Note: the PDK is modified. The flow below ran on IHP SG13G2 with a modified .lib file, in which the cells' delays, pin capacitances and power were randomly rescaled. The results are therefore not those of the original IHP SG13G2. The other PDK files (.lef, .gds, wire RC) are unchanged.

**src/rtl/march_patgen.sv**
```systemverilog
// March C- pattern generator for the SRAM BIST patgen port.
// Optional checkerboard second pass: define MARCH_PATGEN_CHECKERBOARD_EN.
//
// Ports:
//   clk, rst_n : clock, asynchronous active-low reset
//   en         : advance one operation per cycle while high
//   addr       : current address
//   data       : write data
//   check      : expected read data
//   wmask      : write mask, always all ones
//   we, re     : write / read strobes
//   done       : sequence complete
//   elem       : current March element 0..5
//   bg         : data background (0 solid, 1 checkerboard)
module march_patgen #(
    parameter int ADDR_WIDTH = 5,
    parameter int DATA_WIDTH = 32,
    parameter int MASK_WIDTH = 4,
    parameter int MAX_ADDR   = 2**ADDR_WIDTH-1
) (
    input  logic                  clk,
    input  logic                  rst_n,
    input  logic                  en,
    output logic [ADDR_WIDTH-1:0] addr,
    output logic [DATA_WIDTH-1:0] data,
    output logic [DATA_WIDTH-1:0] check,
    output logic [MASK_WIDTH-1:0] wmask,
    output logic                  we,
    output logic                  re,
    output logic                  done,
    output logic [2:0]            elem,
    output logic                  bg
);

    localparam logic [ADDR_WIDTH-1:0] LAST = ADDR_WIDTH'(MAX_ADDR);

    typedef enum logic {
        S_RUN,
        S_DONE
    } state_t;

    state_t                state_q, state_n;
    logic [2:0]            elem_q, elem_n;
    logic [ADDR_WIDTH-1:0] addr_q, addr_n;
    logic                  op_q, op_n;
    logic                  bg_q;

`ifdef MARCH_PATGEN_CHECKERBOARD_EN
    logic bg_n;

    always_ff @(posedge clk or negedge rst_n) begin
        if (!rst_n) begin
            bg_q <= 1'b0;
        end else begin
            bg_q <= bg_n;
        end
    end
`else
    assign bg_q = 1'b0;
`endif

    always_ff @(posedge clk or negedge rst_n) begin
        if (!rst_n) begin
            state_q <= S_RUN;
            elem_q  <= 3'd0;
            addr_q  <= '0;
            op_q    <= 1'b0;
        end else begin
            state_q <= state_n;
            elem_q  <= elem_n;
            addr_q  <= addr_n;
            op_q    <= op_n;
        end
    end

    logic                  single;
    logic                  down;
    logic                  last_op;
    logic [ADDR_WIDTH-1:0] end_addr;

    // M0 and M5 have one operation per address, M3/M4 walk downwards.
    always_comb begin
        single   = (elem_q == 3'd0) || (elem_q == 3'd5);
        down     = (elem_q == 3'd3) || (elem_q == 3'd4);
        last_op  = single || op_q;
        end_addr = down ? '0 : LAST;
    end

    always_comb begin
        state_n = state_q;
        elem_n  = elem_q;
        addr_n  = addr_q;
        op_n    = op_q;
`ifdef MARCH_PATGEN_CHECKERBOARD_EN
        bg_n    = bg_q;
`endif
        if (state_q == S_RUN && en) begin
            if (!last_op) begin
                op_n = 1'b1;
            end else if (addr_q != end_addr) begin
                op_n   = 1'b0;
                addr_n = down ? addr_q - 1'b1 : addr_q + 1'b1;
            end else if (elem_q != 3'd5) begin
                op_n   = 1'b0;
                elem_n = elem_q + 3'd1;
                // Next element is M3 or M4: start at the top.
                addr_n = (elem_q == 3'd2 || elem_q == 3'd3) ? LAST : '0;
            end else begin
`ifdef MARCH_PATGEN_CHECKERBOARD_EN
                if (!bg_q) begin
                    bg_n   = 1'b1;
                    elem_n = 3'd0;
                    addr_n = '0;
                    op_n   = 1'b0;
                end else begin
                    state_n = S_DONE;
                end
`else
                state_n = S_DONE;
`endif
            end
        end
    end

    logic                  wr;
    logic                  val;
    logic [DATA_WIDTH-1:0] bpat;
    logic                  run;

    always_comb begin
        run = (state_q == S_RUN);
        wr  = (elem_q == 3'd0) || op_q;
        val = 1'b0;
        unique case (1'b1)
            (elem_q == 3'd1) || (elem_q == 3'd3): val = op_q;
            (elem_q == 3'd2) || (elem_q == 3'd4): val = ~op_q;
            default:                              val = 1'b0;
        endcase
        // Checkerboard: bit parity XOR address parity.
        for (int i = 0; i < DATA_WIDTH; i++) begin
            bpat[i] = bg_q & (addr_q[0] ^ i[0]);
        end
    end

    always_comb begin
        wmask = '1;
        done  = ~run;
        we    = run & wr;
        re    = run & ~wr;
        addr  = run ? addr_q : '0;
        data  = '0;
        if (run) begin
            data = val ? ~bpat : bpat;
        end
        check = data;
        elem  = elem_q;
        bg    = bg_q;
    end

endmodule

```
**config.mk**
```make
export PLATFORM = ihp-sg13g2
export DESIGN_NAME = march_patgen
export DESIGN_NICKNAME = d
export VERILOG_FILES = /design/src/rtl/march_patgen.sv
export SDC_FILE = /design/constraint.sdc
export NUM_CORES = 1
export LEC_CHECK = 0
export ABC_AREA = 1
export BUFFER_PORTS_ARGS = -buffer_cell sg13g2_buf_2
export CORE_MARGIN = 20
export CORE_UTILIZATION = 39
export DETAILED_ROUTE_END_ITERATION = 8
export GPL_TIMING_DRIVEN = 0
export LIB_FILES = /design/modified/sg13g2_stdcell_typ_1p20V_25C.lib
export PLACE_DENSITY = 0.74
export RECOVER_POWER = 25
export SLEW_MARGIN = 20
export SYNTH_ARGS = -nofsm -noshare
export SYNTH_HDL_FRONTEND = slang
export SYNTH_SLANG_ARGS = --single-unit
export TNS_END_PERCENT = 50
```
**constraint.sdc**
```tcl
create_clock -name clk -period 2.15 [get_ports clk]
set_input_delay 0.1075 -clock clk [delete_from_list [all_inputs] [get_ports clk]]
set_output_delay 0.1075 -clock clk [all_outputs]
set_load 0.005 [all_outputs]
```
**ihp-sg13g2_excerpts/config.mk**
```make
# Some lines of ihp-sg13g2/config.mk
# The design's config.mk overrides what is set with ?=.
export DONT_USE_CELLS += \
sg13g2_lgcp_1 \
sg13g2_sighold \
sg13g2_slgcp_1 \
sg13g2_dfrbp_2
export IO_PLACER_V ?= Metal2
export IO_PLACER_H ?= Metal3
export MIN_ROUTING_LAYER    ?= Metal2
export MAX_ROUTING_LAYER    ?= Metal5
```
**ihp-sg13g2_excerpts/tech.lef**
```lef
# Some lines of ihp-sg13g2/lef/sg13g2_tech.lef
LAYER Metal2
  TYPE ROUTING ;
  DIRECTION VERTICAL ;
  PITCH 0.48 ;
  WIDTH 0.20 ;
END Metal2
LAYER Metal3
  TYPE ROUTING ;
  DIRECTION HORIZONTAL ;
  PITCH 0.42 ;
  WIDTH 0.20 ;
END Metal3
LAYER Metal4
  TYPE ROUTING ;
  DIRECTION VERTICAL ;
  PITCH 0.48 ;
  WIDTH 0.20 ;
END Metal4
LAYER Metal5
  TYPE ROUTING ;
  DIRECTION HORIZONTAL ;
  PITCH 0.42 ;
  WIDTH 0.20 ;
END Metal5
# Some lines of ihp-sg13g2/lef/sg13g2_stdcell.lef
SITE CoreSite
  CLASS CORE ;
  SIZE 0.48 BY 3.78 ;
END CoreSite
```
**ihp-sg13g2_excerpts/setRC.tcl**
```tcl
# Some lines of ihp-sg13g2/setRC.tcl
# kohm/um and pF/um, for estimates until the routed wires are extracted.
set_layer_rc -layer Metal2 -resistance 2.53519E-03 -capacitance 1.69121E-04
set_layer_rc -layer Metal3 -resistance 1.54329E-03 -capacitance 1.82832E-04
set_layer_rc -layer Metal4 -resistance 6.31424E-04 -capacitance 1.66454E-04
set_layer_rc -layer Metal5 -resistance 6.84051E-04 -capacitance 8.57431E-05
set_wire_rc -signal -resistance 2.07259E-03 -capacitance 1.73072E-04
set_wire_rc -clock -resistance 2.48603E-03 -capacitance 1.44812E-04
```
**ihp-sg13g2_excerpts/modified/cells.lib**
```liberty
/* modified .lib: these are not the original PDK's values */
/* An excerpt, not the whole library; the values are the modified ones that the flow read. Cells:
   for some kinds of gate, the type with the most instances after synthesis of run 1. It also covers
   part of the worst setup path after layout of run 1. Some of that path's arcs have their delay
   table, with only the index points near the path's slews and loads. Further tables are examples,
   with their first few index points only. Everything else is left out. */
/* /design/modified/sg13g2_stdcell_typ_1p20V_25C.lib (modified) */
library (sg13g2_stdcell_typ_1p20V_25C) {
  delay_model : table_lookup;
  capacitive_load_unit (1,pf);
  leakage_power_unit : "1pW";
  time_unit : "1ns";
  voltage_unit : "1V";
  nom_voltage : 1.2;
  power_lut_template (POWER_7x7ds1) {
    variable_1 : input_transition_time;
    variable_2 : total_output_net_capacitance;
  }
  lu_table_template (TIMING_DELAY_7x7ds1) {
    variable_1 : input_net_transition;
    variable_2 : total_output_net_capacitance;
  }
  power_lut_template (passive_POWER_7x1ds1) {
    variable_1 : input_transition_time;
  }
  cell (sg13g2_a21oi_1) {
    area : 9.072;
    cell_leakage_power : 112.187;
    pin (Y) {
      direction : "output";
      function : "!((A1*A2)+B1)";
      timing () {
        related_pin : "A1";
        timing_sense : negative_unate;
        timing_type : combinational;
        cell_rise (TIMING_DELAY_7x7ds1) {
          index_1 ("0.0186, 0.0966, 0.174");
          index_2 ("0.001, 0.0234, 0.039");
          values ( \
            "0.0422192, 0.160833, 0.241862", \
            "0.065383, 0.190046, 0.271457", \
            "0.0780629, 0.214607, 0.297054" \
          );
        }
      }
    }
    pin (A1) {
      direction : "input";
      capacitance : 0.0030742;
    }
    pin (A2) {
      direction : "input";
      capacitance : 0.00311048;
    }
    pin (B1) {
      direction : "input";
      capacitance : 0.00293586;
    }
  }
  cell (sg13g2_buf_1) {
    area : 7.2576;
    cell_leakage_power : 145.618;
    pin (X) {
      direction : "output";
      function : "A";
      timing () {
        related_pin : "A";
        timing_sense : positive_unate;
        timing_type : combinational;
        cell_rise (TIMING_DELAY_7x7ds1) {
          index_1 ("0.0186, 0.0966");
          index_2 ("0.001, 0.0234");
          values ( \
            "0.057156, 0.132612", \
            "0.0954204, 0.171612" \
          );
        }
      }
      internal_power () {
        related_pin : "A";
        rise_power (POWER_7x7ds1) {
          index_1 ("0.0186, 0.0966");
          index_2 ("0.001, 0.0234");
          values ( \
            "0.00514298, 0.00551198", \
            "0.00489874, 0.0052012" \
          );
        }
      }
    }
    pin (A) {
      direction : "input";
      capacitance : 0.002535;
    }
  }
  cell (sg13g2_dfrbpq_1) {
    area : 48.9888;
    cell_leakage_power : 934.244;
    pin (Q) {
      direction : "output";
      function : "IQ";
      timing () {
        related_pin : "CLK";
        timing_sense : non_unate;
        timing_type : rising_edge;
        cell_fall (TIMING_DELAY_7x7ds1) {
          index_1 ("0.0186, 0.0966, 0.174");
          index_2 ("0.001, 0.0234, 0.039");
          values ( \
            "0.206742, 0.280218, 0.3266", \
            "0.257138, 0.330783, 0.377348", \
            "0.291017, 0.364623, 0.411137" \
          );
        }
      }
    }
    pin (CLK) {
      direction : "input";
      capacitance : 0.00299125;
      internal_power () {
        rise_power (passive_POWER_7x1ds1) {
          index_1 ("0.0186, 0.0966, 0.174");
          values ( \
            "0.0104945, 0.0101275, 0.0101526" \
          );
        }
      }
    }
    pin (D) {
      direction : "input";
      capacitance : 0.00153319;
    }
    pin (RESET_B) {
      direction : "input";
      capacitance : 0.00549359;
    }
    ff (IQ,IQN) {
      clear : "RESET_B'";
      clocked_on : "CLK";
      next_state : "D";
    }
  }
  cell (sg13g2_inv_1) {
    area : 5.4432;
    cell_leakage_power : 63.6332;
    pin (Y) {
      direction : "output";
      function : "!(A)";
    }
    pin (A) {
      direction : "input";
      capacitance : 0.00232263;
    }
  }
  cell (sg13g2_inv_2) {
    area : 7.2576;
    pin (Y) {
      direction : "output";
      function : "!(A)";
      timing () {
        related_pin : "A";
        timing_sense : negative_unate;
        timing_type : combinational;
        cell_fall (TIMING_DELAY_7x7ds1) {
          index_1 ("0.0966, 0.174");
          index_2 ("0.001, 0.0468");
          values ( \
            "0.0458523, 0.157114", \
            "0.0575693, 0.202595" \
          );
        }
      }
    }
    pin (A) {
      direction : "input";
      capacitance : 0.00459665;
    }
  }
  cell (sg13g2_nand2_1) {
    area : 7.2576;
    cell_leakage_power : 150.304;
    pin (Y) {
      direction : "output";
      function : "!(A*B)";
      timing () {
        related_pin : "A";
        timing_sense : negative_unate;
        timing_type : combinational;
        cell_fall (TIMING_DELAY_7x7ds1) {
          index_1 ("0.0186, 0.0966, 0.174");
          index_2 ("0.0234, 0.039");
          values ( \
            "0.115452, 0.174731", \
            "0.154007, 0.214065", \
            "0.187114, 0.251277" \
          );
        }
      }
    }
    pin (A) {
      direction : "input";
      capacitance : 0.00294365;
    }
    pin (B) {
      direction : "input";
      capacitance : 0.00303768;
    }
  }
  cell (sg13g2_nor2_1) {
    area : 7.2576;
    cell_leakage_power : 117.751;
    pin (Y) {
      direction : "output";
      function : "!(A+B)";
      internal_power () {
        related_pin : "B";
        rise_power (POWER_7x7ds1) {
          index_1 ("0.0186, 0.0966, 0.174");
          index_2 ("0.001, 0.0234, 0.039");
          values ( \
            "0.0015888, 0.00188597, 0.00188775", \
            "0.00152947, 0.00170581, 0.00173107", \
            "0.00163907, 0.00169008, 0.00170362" \
          );
        }
      }
    }
    pin (A) {
      direction : "input";
      capacitance : 0.00231092;
    }
    pin (B) {
      direction : "input";
      capacitance : 0.00221849;
    }
  }
  cell (sg13g2_nor3_1) {
    area : 9.072;
    pin (Y) {
      direction : "output";
      function : "!(A+B+C)";
      timing () {
        related_pin : "C";
        timing_sense : negative_unate;
        timing_type : combinational;
        cell_rise (TIMING_DELAY_7x7ds1) {
          index_1 ("0.0186, 0.0966");
          index_2 ("0.001, 0.0234");
          values ( \
            "0.0593676, 0.276375", \
            "0.0863222, 0.308146" \
          );
        }
      }
    }
    pin (A) {
      direction : "input";
      capacitance : 0.00228834;
    }
    pin (B) {
      direction : "input";
      capacitance : 0.00229692;
    }
    pin (C) {
      direction : "input";
      capacitance : 0.00220306;
    }
  }
  cell (sg13g2_o21ai_1) {
    area : 9.072;
    cell_leakage_power : 165.898;
    pin (Y) {
      direction : "output";
      function : "!((A1+A2)*B1)";
      timing () {
        related_pin : "A1";
        timing_sense : negative_unate;
        timing_type : combinational;
        cell_rise (TIMING_DELAY_7x7ds1) {
          index_1 ("0.0186, 0.0966, 0.174");
          index_2 ("0.001, 0.0234, 0.039");
          values ( \
            "0.0715204, 0.239281, 0.354153", \
            "0.102023, 0.273954, 0.389129", \
            "0.121856, 0.303629, 0.419225" \
          );
        }
      }
    }
    pin (A1) {
      direction : "input";
      capacitance : 0.00279839;
    }
    pin (A2) {
      direction : "input";
      capacitance : 0.0027727;
    }
    pin (B1) {
      direction : "input";
      capacitance : 0.00266399;
    }
  }
  cell (sg13g2_tiehi) {
    area : 7.2576;
    cell_leakage_power : 103.938;
    pin (L_HI) {
      direction : "output";
      function : "1";
    }
  }
  cell (sg13g2_xnor2_1) {
    area : 14.5152;
    cell_leakage_power : 204.505;
    pin (Y) {
      direction : "output";
      function : "!(A^B)";
      timing () {
        related_pin : "A";
        timing_sense : non_unate;
        timing_type : combinational;
        cell_rise (TIMING_DELAY_7x7ds1) {
          index_1 ("0.0186, 0.0966");
          index_2 ("0.001, 0.0234, 0.039");
          values ( \
            "0.0772425, 0.264709, 0.392413", \
            "0.116352, 0.310388, 0.438608" \
          );
        }
      }
    }
    pin (A) {
      direction : "input";
      capacitance : 0.00612775;
    }
    pin (B) {
      direction : "input";
      capacitance : 0.00554626;
    }
  }
}
```
(results with the modified .lib)
Use of the excerpt's cells after synthesis of run 1
Instances and area: buf_1 (count 68, area 493.5 µm²); nor2_1 (count 17, area 123.4 µm²); inv_1 (count 17, area 92.5 µm²); nand2_1 (count 13, area 94.3 µm²); a21oi_1 (count 12, area 108.9 µm²); dfrbpq_1 (count 10, area 489.9 µm²); o21ai_1 (count 5, area 45.4 µm²); nor3_1 (count 3, area 27.2 µm²); xnor2_1 (count 1, area 14.5 µm²); inv_2 (count 1, area 7.3 µm²); tiehi (count 1, area 7.3 µm²); types not in the excerpt (11) (count 30, area 303.0 µm²); total (count 178, area 1807.1 µm²).

Slew, load and delay along the final worst setup path of run 1
Extracted parasitics: loads include the wires, and delays are computed at the effective capacitance, not at the whole load.

Path kind: register -> register. Clock arrival at the launching flip-flop: 0.1895 ns.

Arc by arc: dfrbpq_1 (arc CLK -> Q, transitions rise -> fall, input wire delay 0.0000 ns, input transition 0.0730 ns, fanout 7, output load 0.0236 pF, cell delay 0.3160 ns); nor2_1 (arc B -> Y, transitions fall -> rise, input wire delay 0.0002 ns, input transition 0.1048 ns, fanout 3, output load 0.0116 pF, cell delay 0.1397 ns); nand2_1 (arc A -> Y, transitions rise -> fall, input wire delay 0.0001 ns, input transition 0.1306 ns, fanout 5, output load 0.0274 pF, cell delay 0.1842 ns); nand2_2 (arc B -> Y, transitions fall -> rise, input wire delay 0.0005 ns, input transition 0.1653 ns, fanout 4, output load 0.0167 pF, cell delay 0.0889 ns); nor2_2 (arc B -> Y, transitions rise -> fall, input wire delay 0.0001 ns, input transition 0.0727 ns, fanout 3, output load 0.0124 pF, cell delay 0.0586 ns); nor2_2 (arc A -> Y, transitions fall -> rise, input wire delay 0.0001 ns, input transition 0.0479 ns, fanout 5, output load 0.0220 pF, cell delay 0.1222 ns); nand3_1 (arc B -> Y, transitions rise -> fall, input wire delay 0.0002 ns, input transition 0.1151 ns, fanout 6, output load 0.0288 pF, cell delay 0.2442 ns); nor2b_2 (arc A -> Y, transitions fall -> rise, input wire delay 0.0006 ns, input transition 0.2360 ns, fanout 4, output load 0.0216 pF, cell delay 0.1655 ns); inv_2 (arc A -> Y, transitions rise -> fall, input wire delay 0.0003 ns, input transition 0.1452 ns, fanout 2, output load 0.0060 pF, cell delay 0.0678 ns); nor3_1 (arc C -> Y, transitions fall -> rise, input wire delay 0.0000 ns, input transition 0.0468 ns, fanout 1, output load 0.0034 pF, cell delay 0.0923 ns); nand2b_1 (arc A_N -> Y, transitions rise -> rise, input wire delay 0.0000 ns, input transition 0.0955 ns, fanout 1, output load 0.0027 pF, cell delay 0.0836 ns).

Arrival time: 1.7548 ns. Data required time: 2.1864 ns. Path slack: 0.4316 ns.

(results with the modified .lib)
==> results.json, run 1 <==
{
  "status": "complete, no violations",
  "grt_usage_pct": 6.12,
  "rr_startpoint": "elem[1]$_DFFE_PN0P_",
  "die_h_microns": 108,
  "hp-class": "input port to async pin",
  "detailedPlacementHpwl_mm": 4.71,
  "drc": 0,
  "swShare_pct": 18.4,
  "first_pass_iters": 4,
  "timing.critical_path.from": "elem[1]$_DFFE_PN0P_",
  "seqPwrFrac_pct": 71.3,
  "drive_gt1_share_pct": 30.4,
  "final_cell_mix": "buf_1 (88), buf_2 (74), nor2_1 (18)",
  "wl_metal2_mm": 3.39,
  "yosysTopAreaCell": "buf_1",
  "detail_route.wirelength_mm": 5.34,
  "post-route-period-util_pct": 79.9,
  "postCtsSetupBuffers": 0,
  "setup_viol": 0,
  "path_common_cell": "nor2_2",
  "diodes": 0,
  "final_hold_viol_count": 0,
  "cts-root-buf": "buf_2",
  "cp_slowest_stage_delay_ns": 0.32,
  "drt-initial-drc-count": 41,
  "nets": 280,
  "wl_metal3_mm": 1.91,
  "postRouteAntennaNets": 0,
  "fp.dieW_microns": 108,
  "relSlewSlack_pct": 88.5,
  "route.metal4.wl_microns": 44,
  "p_comb_share_pct": 8.6,
  "cts_buffers": 3,
  "ys_warn_count": 1,
  "mostFrequentLayoutCell": "buf_1",
  "dieArea_sq_um": 11700,
  "netlist_area_sq_um": 1810,
  "maxCapViolations": 0,
  "drv_slew": 0,
  "cp_slowest_cell": "dfrbpq_1",
  "place.gp.congestion": 0.594,
  "p_leak_nw": 198,
  "vdd_drop_max_mv": 0.924,
  "grt_pass1_wl_mm": 7.92,
  "coreArea_sq_um": 4350,
  "antenna_found_initial": 0,
  "final_cells": 276,
  "io_pins": 83,
  "cts_resized": 0,
  "synthDominantCellAreaShare_pct": 27.3,
  "path_max_fanout": 7,
  "synth_cells": 178,
  "dp_cells": 272,
  "p_int_mw": 0.272,
  "initial_core_util_pct": 41.6,
  "path_class": "flop to flop",
  "htreeDepth": 1,
  "drv_fanout": 0,
  "final.setup.worst_slack_ns": 0.432,
  "switchingPower_mw": 0.0611,
  "cts_sinks": 10,
  "whs_ns": 0.164,
  "p_clk_share_pct": 20.1,
  "rows": 17,
  "n_fill_cell": 268,
  "grt_start_max_net_pins": 9,
  "tightest_slew_ns": 0.288,
  "avgSynthCellArea_sq_um": 10.2,
  "cp-start-kind": "flop",
  "p_per_area_nw_per_um2": 126,
  "dp_slack_ns": 0.565,
  "crit_required_ns": 2.19,
  "routed-via-count": 1233,
  "tapCellCount": 0,
  "port_buffers": 77,
  "grt_pass1_vias": 1099,
  "ys_seq_area_share_pct": 27.1,
  "fin_total_pwr_mw": 0.333,
  "max_freq_mhz": 582,
  "endpoint_kind": "flop",
  "syn_to_final_growth_pct": 46.6,
  "crit_chain": "nor2_1 > nand2_1 > nand2_2 > nor2_2 > nor2_2 > nand3_1 > nor2b_2 > inv_2 > nor3_1 > nand2b_1",
  "layout_min_cycle_time_ns": 1.72,
  "ys_top_cells_by_area": "buf_1 (27%), dfrbpq_1 (27%), nor2_1 (6.8%)",
  "crit_arrival_ns": 1.75,
  "cts_hold_buffers": 0,
  "rsz0062_at_grt": "false",
  "cts.path.max_buffers": 2,
  "grt_overflow": 0,
  "via_per_inst": 4.47,
  "clkTransAtPathRegs_ns": 0.07,
  "ys_seq_elements": 10,
  "wl_per_cell_microns": 19.3,
  "clkLatencyLatePin_ns": 0.19,
  "tritoncts": "done",
  "skew_ns": 0.00557,
  "yosysUniqueCellTypes": 22
}
## power groups by stage
| stage | sequential (mW) | clock (mW) | combinational, mW |
|---|---|---|---|
| finish | 0.237 | 0.0668 | 0.0287 |
| global route | 0.237 | 0.0787 | 0.0324 |
| CTS | 0.238 | 0.0708 | 0.0287 |
| detailed placement | 0.243 | 0 | 0.0284 |
| global placement | 0.243 | 0 | 0.0280 |
| floorplan | 0.243 | 0 | 0.0194 |
## layout make-up
class / count / area, sq um / share of cell area [%]
timing repair buffer: 91 / 789 / 29.8
multi-input combinational: 79 / 695 / 26.2
buffer: 68 / 494 / 18.6
sequential: 10 / 490 / 18.5
inverter: 19 / 112 / 4.25
tie: 5 / 36.3 / 1.37
clock buffer: 3 / 27.2 / 1.03
clock inverter: 1 / 5.44 / 0.205
## worst max-delay path: cells and delay by family (launching register included)
family / cells / cell delay (ns)
buffers and inverters: 1 / 0.07
AND/OR/NAND/NOR: 9 / 1.17
flip-flops: 1 / 0.32
## through the flow
stage          TNS (ns)  util, %  cell area [sq um]
2_1_floorplan     -8.52        -               1840
3_3_place_gp     -42.21     58.4               2540
3_5_place_dp          0     60.7               2640
4_1_cts               0     61.5               2670
5_1_grt               0     60.9               2650
6_report              0     60.9               2650
## synthesized netlist by cell type
master    count
a21oi_1      12
a221oi_1      1
buf_1        68
dfrbpq_1     10
inv_1        17
inv_2         1
inv_4         1
nand2_1      13
nand2_2       2
nand2b_1      4
nand3_1      10
nand4_1       2
nor2_1       17
nor2_2        4
nor2b_1       3
nor2b_2       1
nor3_1        3
nor3_2        1
o21ai_1       5
tiehi         1
tielo         1
xnor2_1       1
## sequential cells by signal (all words and copies together) (netlist names)
name,cells
addr_q,5
elem,3
state_q,1
op_q,1
## layer usage
metal   GRT usage (%)  part of all wire [%]
Metal2           17.9                    63
Metal3           7.95                    36
Metal4              0                  0.82
Metal5              0                     0
## kinds of logic (layout without fill, tap and decap cells)
kind of cell              Yosys count  after routing  synth area share [%]
AOI/OAI and AO/OA                  18             18                  9.34
and+or+nand+nor                    60             60                  28.5
other                               2              5                 0.803
DFF                                10             10                  27.1
xor gates and xnor gates            1              1                 0.803
buffers and inverters              87            182                  33.4
## path summary, 6_finish.rpt
check | end | slack, ns | depth (start not counted)
max | elem[2]$_DFFE_PN0P_ | 0.43 | 10
min | addr_q[2]$_DFFE_PN0P_ | 0.16 | 1
max reg2reg | elem[2]$_DFFE_PN0P_ | 0.43 | 10
min reg2reg | op_q$_DFFE_PN0P_ | 0.39 | 2
max in group asynchronous | elem[0]$_DFFE_PN0P_ | 1.59 | 2
min in group clk | op_q$_DFFE_PN0P_ | 0.22 | 4
Power figures use the tool's default switching activity.
==> inputs of run 2 (changes only) <==
--- a/config.mk
+++ b/config.mk
@@ -8,11 +8,11 @@
 export ABC_AREA = 1
 export BUFFER_PORTS_ARGS = -buffer_cell sg13g2_buf_2
 export CORE_MARGIN = 20
-export CORE_UTILIZATION = 39
+export CORE_UTILIZATION = 42
 export DETAILED_ROUTE_END_ITERATION = 8
 export GPL_TIMING_DRIVEN = 0
 export LIB_FILES = /design/modified/sg13g2_stdcell_typ_1p20V_25C.lib
-export PLACE_DENSITY = 0.74
+export PLACE_DENSITY = 0.75
 export RECOVER_POWER = 25
 export SLEW_MARGIN = 20
 export SYNTH_ARGS = -nofsm -noshare
==> constraint.sdc (replaced) <==
create_clock -name clk -period 1.7 [get_ports clk]
set_input_delay 0.085 -clock clk [delete_from_list [all_inputs] [get_ports clk]]
set_output_delay 0.085 -clock clk [all_outputs]
set_load 0.005 [all_outputs]
(results with the modified .lib)
==> results.json, run 2 (same netlist as run 1, synthesis figures left out) <==
{
  "dp_cells": 271,
  "p_leak_nw": 147,
  "grt_pass1_wl_mm": 8.61,
  "diodes": 0,
  "post-route-period-util_pct": 93.1,
  "fin_total_pwr_mw": 0.434,
  "detail_route.wirelength_mm": 5.87,
  "max_freq_mhz": 632,
  "relSlewSlack_pct": 88.4,
  "regMostFlops": "addr_q",
  "wl_metal2_mm": 2.93,
  "final_cells": 284,
  "placed_cell_area_sq_um": 2630,
  "mostFrequentLayoutCell": "buf_2",
  "die_h_microns": 106,
  "p_int_mw": 0.346,
  "drv_fanout": 0,
  "fp.dieW_microns": 106,
  "routed-via-count": 1322,
  "route.metal4.wl_microns": 91,
  "tightest_slew_ns": 0.292,
  "nets": 288,
  "p_clk_share_pct": 21.2,
  "syn_to_final_growth_pct": 52.2,
  "tritoncts": "done",
  "clkTransAtPathRegs_ns": 0.09,
  "swShare_pct": 20.2,
  "crit_required_ns": 1.75,
  "cts_hold_buffers": 0,
  "whs_ns": 0.154,
  "wl_metal3_mm": 2.85,
  "first_pass_iters": 4,
  "tns_ns": 0,
  "io_pins": 83,
  "cp_slowest_cell": "dfrbpq_2",
  "drv_slew": 0,
  "coreArea_sq_um": 3950,
  "via_per_inst": 4.65,
  "crit_chain": "buf_1 > nand2_1 > nand3_1 > nand2_2 > nor2_2 > nand3_1 > nor2b_2 > inv_2 > nor3_1 > nand2b_1",
  "drc": 0,
  "initial_core_util_pct": 45.8,
  "postRouteAntennaNets": 0,
  "path_common_cell": "nand3_1",
  "clkLatencyLatePin_ns": 0.20,
  "htreeDepth": 1,
  "rr_startpoint": "elem[2]$_DFFE_PN0P_",
  "r2r_cells": 10,
  "final_hold_viol_count": 0,
  "drt-initial-drc-count": 60,
  "status": "complete, no violations",
  "cts-root-buf": "buf_2",
  "setup_viol": 0,
  "cp_slowest_stage_delay_ns": 0.31,
  "endpoint_kind": "flop",
  "hp-class": "input port to async pin",
  "antenna_found_initial": 0,
  "path_class": "flop to flop",
  "path_max_fanout": 5,
  "grt_overflow": 0,
  "detailedPlacementHpwl_mm": 4.95,
  "p_comb_share_pct": 9.6,
  "final_cell_mix": "buf_2 (85), buf_1 (84), inv_1 (17), nor2_1 (17), nand2_1 (13)",
  "grt_usage_pct": 7.09,
  "rr_endpoint": "elem[2]$_DFFE_PN0P_",
  "grt_pass1_vias": 1250,
  "largest_register_ffs": 5,
  "vdd_drop_max_mv": 2.54,
  "rows": 16,
  "top_layer": "Metal4",
  "grt_start_max_net_pins": 9,
  "tapCellCount": 0,
  "seqPwrFrac_pct": 69.3,
  "reg2reg_setup_slack_ns": 0.12,
  "cts_buffers": 3,
  "dieArea_sq_um": 11200,
  "skew_ns": 0.0116,
  "cts.path.max_buffers": 2,
  "wl_per_cell_microns": 20.7,
  "cts_sinks": 10,
  "port_buffers": 77,
  "switchingPower_mw": 0.0876,
  "maxCapViolations": 0,
  "cp-start-kind": "flop",
  "p_per_area_nw_per_um2": 158,
  "crit_arrival_ns": 1.63,
  "layout_min_cycle_time_ns": 1.58,
  "place.gp.congestion": 0.544,
  "design_area_sq_um": 2750,
  "drive_gt1_share_pct": 35.9
}
[run 2: cell types whose count changed in the layout (fill, tap and decap cells not counted)]
cell,delta
buf_4,+1
a21oi_1,-1
dfrbpq_2,+4
buf_2,+11
a21oi_2,+1
nor2_2,+1
dfrbpq_1,-4
nor2_1,-1
buf_1,-4
[run 2: worst max path at each step]
| stage | start | cells after the start | slack (ns) | end |
|---|---|---|---|---|
| finish | elem[2]$_DFFE_PN0P_ | 10 | 0.12 | elem[2]$_DFFE_PN0P_ |
| global route | elem[1]$_DFFE_PN0P_ | 8 | -0.03 | data[3] |
| CTS | state_q$_DFFE_PN0P_ | 9 | 0.02 | check[24] |
| detailed placement | elem[2]$_DFFE_PN0P_ | 10 | 0.08 | elem[2]$_DFFE_PN0P_ |
| global placement | elem[1]$_DFFE_PN0P_ | 6 | -1.12 | data[15] |
| floorplan | elem[2]$_DFFE_PN0P_ | 5 | -0.56 | check[10] |
[run 2: power by group through the flow]
| stage | registers, mW | clock network (mW) | logic (mW) |
|---|---|---|---|
| after detailed placement | 0.308 | 0 | 0.0365 |
| final | 0.301 | 0.0918 | 0.0415 |
| after floorplan | 0.308 | 0 | 0.0246 |
| after CTS | 0.301 | 0.0934 | 0.0368 |
| after global routing | 0.300 | 0.103 | 0.0471 |
| after global placement | 0.308 | 0 | 0.0358 |
[run 2: final cells by class]
class	instances	area (sq um)
tie	5	36.3
inverter	19	112
timing repair buffer	99	875
multi-input combinational	79	704
sequential	10	497
buffer	68	494
clock inverter	1	5.44
clock buffer	3	27.2
fill	225	1200
[run 2: metrics by stage]
step / util, % / worst slack [ns]
2_1_floorplan: - / -0.563
3_3_place_gp: 64.3 / -1.12
3_5_place_dp: 66.7 / 0.0776
4_1_cts: 67.6 / 0.0178
5_1_grt: 69.7 / -0.0262
6_report: 69.7 / 0.117
[run 2: critical path, delay by kind of cell (launching register included)]
kind	cells	cell delay [ns]
AND/OR/NAND/NOR	8	0.94
buffers and inverters	2	0.19
flip-flops	1	0.31
[run 2: what timing repair did]
item | in CTS | in global routing
gates resized for setup | 2 | 7
gates cloned | 0 | 0
endpoints found under the setup margin | 4 | 51
pin swaps | 0 | 2
setup buffers | 0 | 9
[run 2: per-layer routing]
layer,vias to the layer above,global-route usage (%)
Metal1,702,-
Metal5,-,0
Metal4,0,0
Metal2,596,16.5
Metal3,24,12.3
==> inputs of run 3 (changes only) <==
==> constraint.sdc (replaced) <==
create_clock -name clk -period 1.6 [get_ports clk]
set_input_delay 0.08 -clock clk [delete_from_list [all_inputs] [get_ports clk]]
set_output_delay 0.08 -clock clk [all_outputs]
set_load 0.005 [all_outputs]
(results with the modified .lib)
==> results.json, run 3 (same netlist as run 1, synthesis figures left out) <==
{
  "status": "complete, no violations",
  "rr_endpoint": "addr_q[1]$_DFFE_PN0P_",
  "crit_required_ns": 1.52,
  "postRouteAntennaNets": 0,
  "p_leak_nw": 141,
  "endpoint_kind": "output port",
  "p_clk_share_pct": 21.3,
  "r2r_cells": 10,
  "wl_metal2_mm": 3.05,
  "grt_overflow": 0,
  "post-route-period-util_pct": 94.7,
  "max_freq_mhz": 660,
  "cts_sinks": 10,
  "grt_usage_pct": 7.23,
  "cts_buffers": 3,
  "tightest_slew_ns": 0.300,
  "crit_arrival_ns": 1.43,
  "maxCapViolations": 0,
  "mostFrequentLayoutCell": "buf_1",
  "swShare_pct": 20.4,
  "antenna_found_initial": 0,
  "top_layer": "Metal4",
  "tapCellCount": 0,
  "drv_fanout": 0,
  "hp-class": "input port to async pin",
  "htreeDepth": 1,
  "wl_per_cell_microns": 20.7,
  "diodes": 0,
  "cp_slowest_cell": "dfrbpq_2",
  "path_class": "flop to output port",
  "crit_chain": "nor2_2 > a21oi_2 > inv_4 > a221oi_1 > buf_2 > buf_8 > buf_8 > buf_1 > buf_2",
  "path_max_fanout": 4,
  "switchingPower_mw": 0.0947,
  "tritoncts": "done",
  "cp-start-kind": "flop",
  "rsz0062_at_grt": "true",
  "grt_pass1_wl_mm": 8.76,
  "detailedPlacementHpwl_mm": 4.95,
  "syn_to_final_growth_pct": 58.2,
  "tns_ns": 0,
  "die_h_microns": 106,
  "detail_route.wirelength_mm": 6.02,
  "io_pins": 83,
  "regMostFlops": "addr_q",
  "port_buffers": 77,
  "via_per_inst": 4.65,
  "relSlewSlack_pct": 88.1,
  "cts-root-buf": "buf_2",
  "reg2reg_setup_slack_ns": 0.09,
  "drc": 0,
  "grt_start_max_net_pins": 9,
  "clkLatencyLatePin_ns": 0.20,
  "route.metal4.wl_microns": 61,
  "final_hold_viol_count": 0,
  "first_pass_iters": 4,
  "wl_metal3_mm": 2.91,
  "seqPwrFrac_pct": 68.6,
  "vdd_drop_max_mv": 2.28,
  "setup_viol": 0,
  "rows": 16,
  "skew_ns": 0.0139,
  "p_int_mw": 0.369,
  "rr_startpoint": "elem[1]$_DFFE_PN0P_",
  "p_per_area_nw_per_um2": 162,
  "largest_register_ffs": 5,
  "place.gp.congestion": 0.544,
  "initial_core_util_pct": 45.8,
  "n_fill_cell": 211,
  "cts_hold_buffers": 0,
  "routed-via-count": 1349,
  "fp.dieW_microns": 106,
  "drv_slew": 0,
  "final_cell_mix": "buf_1 (89), buf_2 (80), inv_1 (17), nor2_1 (17), nand2_1 (13)",
  "drive_gt1_share_pct": 35.5,
  "drt-initial-drc-count": 39,
  "coreArea_sq_um": 3950,
  "dieArea_sq_um": 11200,
  "whs_ns": 0.145,
  "p_comb_share_pct": 10.0,
  "layout_min_cycle_time_ns": 1.51,
  "nets": 294,
  "clkTransAtPathRegs_ns": 0.09,
  "cts.path.max_buffers": 2,
  "grt_pass1_vias": 1278,
  "cp_slowest_stage_delay_ns": 0.29
}
run 3: cell types whose count changed in the layout (fill, tap and decap cells not counted), sizes merged:
cell and change:
buf +6
run 3: final cells by class:
class | instances | area [sq um] | share of cell area, %
clock buffer | 3 | 27.2 | 0.952
tie | 5 | 36.3 | 1.27
sequential | 10 | 497 | 17.4
buffer | 68 | 494 | 17.3
clock inverter | 1 | 5.44 | 0.190
multi-input combinational | 79 | 704 | 24.6
inverter | 19 | 116 | 4.06
timing repair buffer | 105 | 980 | 34.3
run 3: through the flow:
step	worst slack, ns	cells	cell area (sq um)	utilization (%)	power (mW)
after floorplan	-0.658	181	1840	-	0.353
after global placement	-1.21	258	2540	64.3	0.365
after detailed placement	-0.0224	271	2630	66.7	0.366
after CTS	0.0000893	283	2730	69.2	0.461
after global routing	-0.0548	290	2860	72.4	0.480
final	0.0851	290	2860	72.4	0.464
run 3: routing by layer:
| metal | GRT usage [%] | vias up |
|---|---|---|
| Metal1 | - | 717 |
| Metal2 | 17.0 | 609 |
| Metal4 | 0 | 0 |
| Metal3 | 12.4 | 23 |
| Metal5 | 0 | - |
run 3: worst max-delay path by stage:
| stage | to | cells past startpoint | startpoint |
|---|---|---|---|
| final | check[24] | 9 | elem[1]$_DFFE_PN0P_ |
| after global routing | addr_q[1]$_DFFE_PN0P_ | 10 | elem[2]$_DFFE_PN0P_ |
| after CTS | check[24] | 9 | state_q$_DFFE_PN0P_ |
| after detailed placement | elem[2]$_DFFE_PN0P_ | 10 | elem[2]$_DFFE_PN0P_ |
| after global placement | data[15] | 6 | elem[1]$_DFFE_PN0P_ |
| after floorplan | check[10] | 5 | elem[2]$_DFFE_PN0P_ |
run 3: worst max-delay path, delay by kind of cell, from the launching register on:
kind            cells  cell delay (ns)
flops               1             0.29
buf+inv             6             0.60
simple gates        1             0.07
compound gates      2             0.30
run 3: power by group through the flow:
stage          clock network (mW)  logic (mW)  registers, mW
6_report                   0.0990      0.0466          0.319
2_1_floorplan                   0      0.0261          0.327
5_1_grt                     0.109      0.0530          0.318
4_1_cts                    0.0992      0.0433          0.319
3_3_place_gp                    0      0.0380          0.327
3_5_place_dp                    0      0.0388          0.327
run 3: timing repair:
item / CTS / global route
resized for setup: 4 / 16
pin swaps: 2 / 3
setup endpoints to repair: 48 / 54
setup buffers: 8 / 8
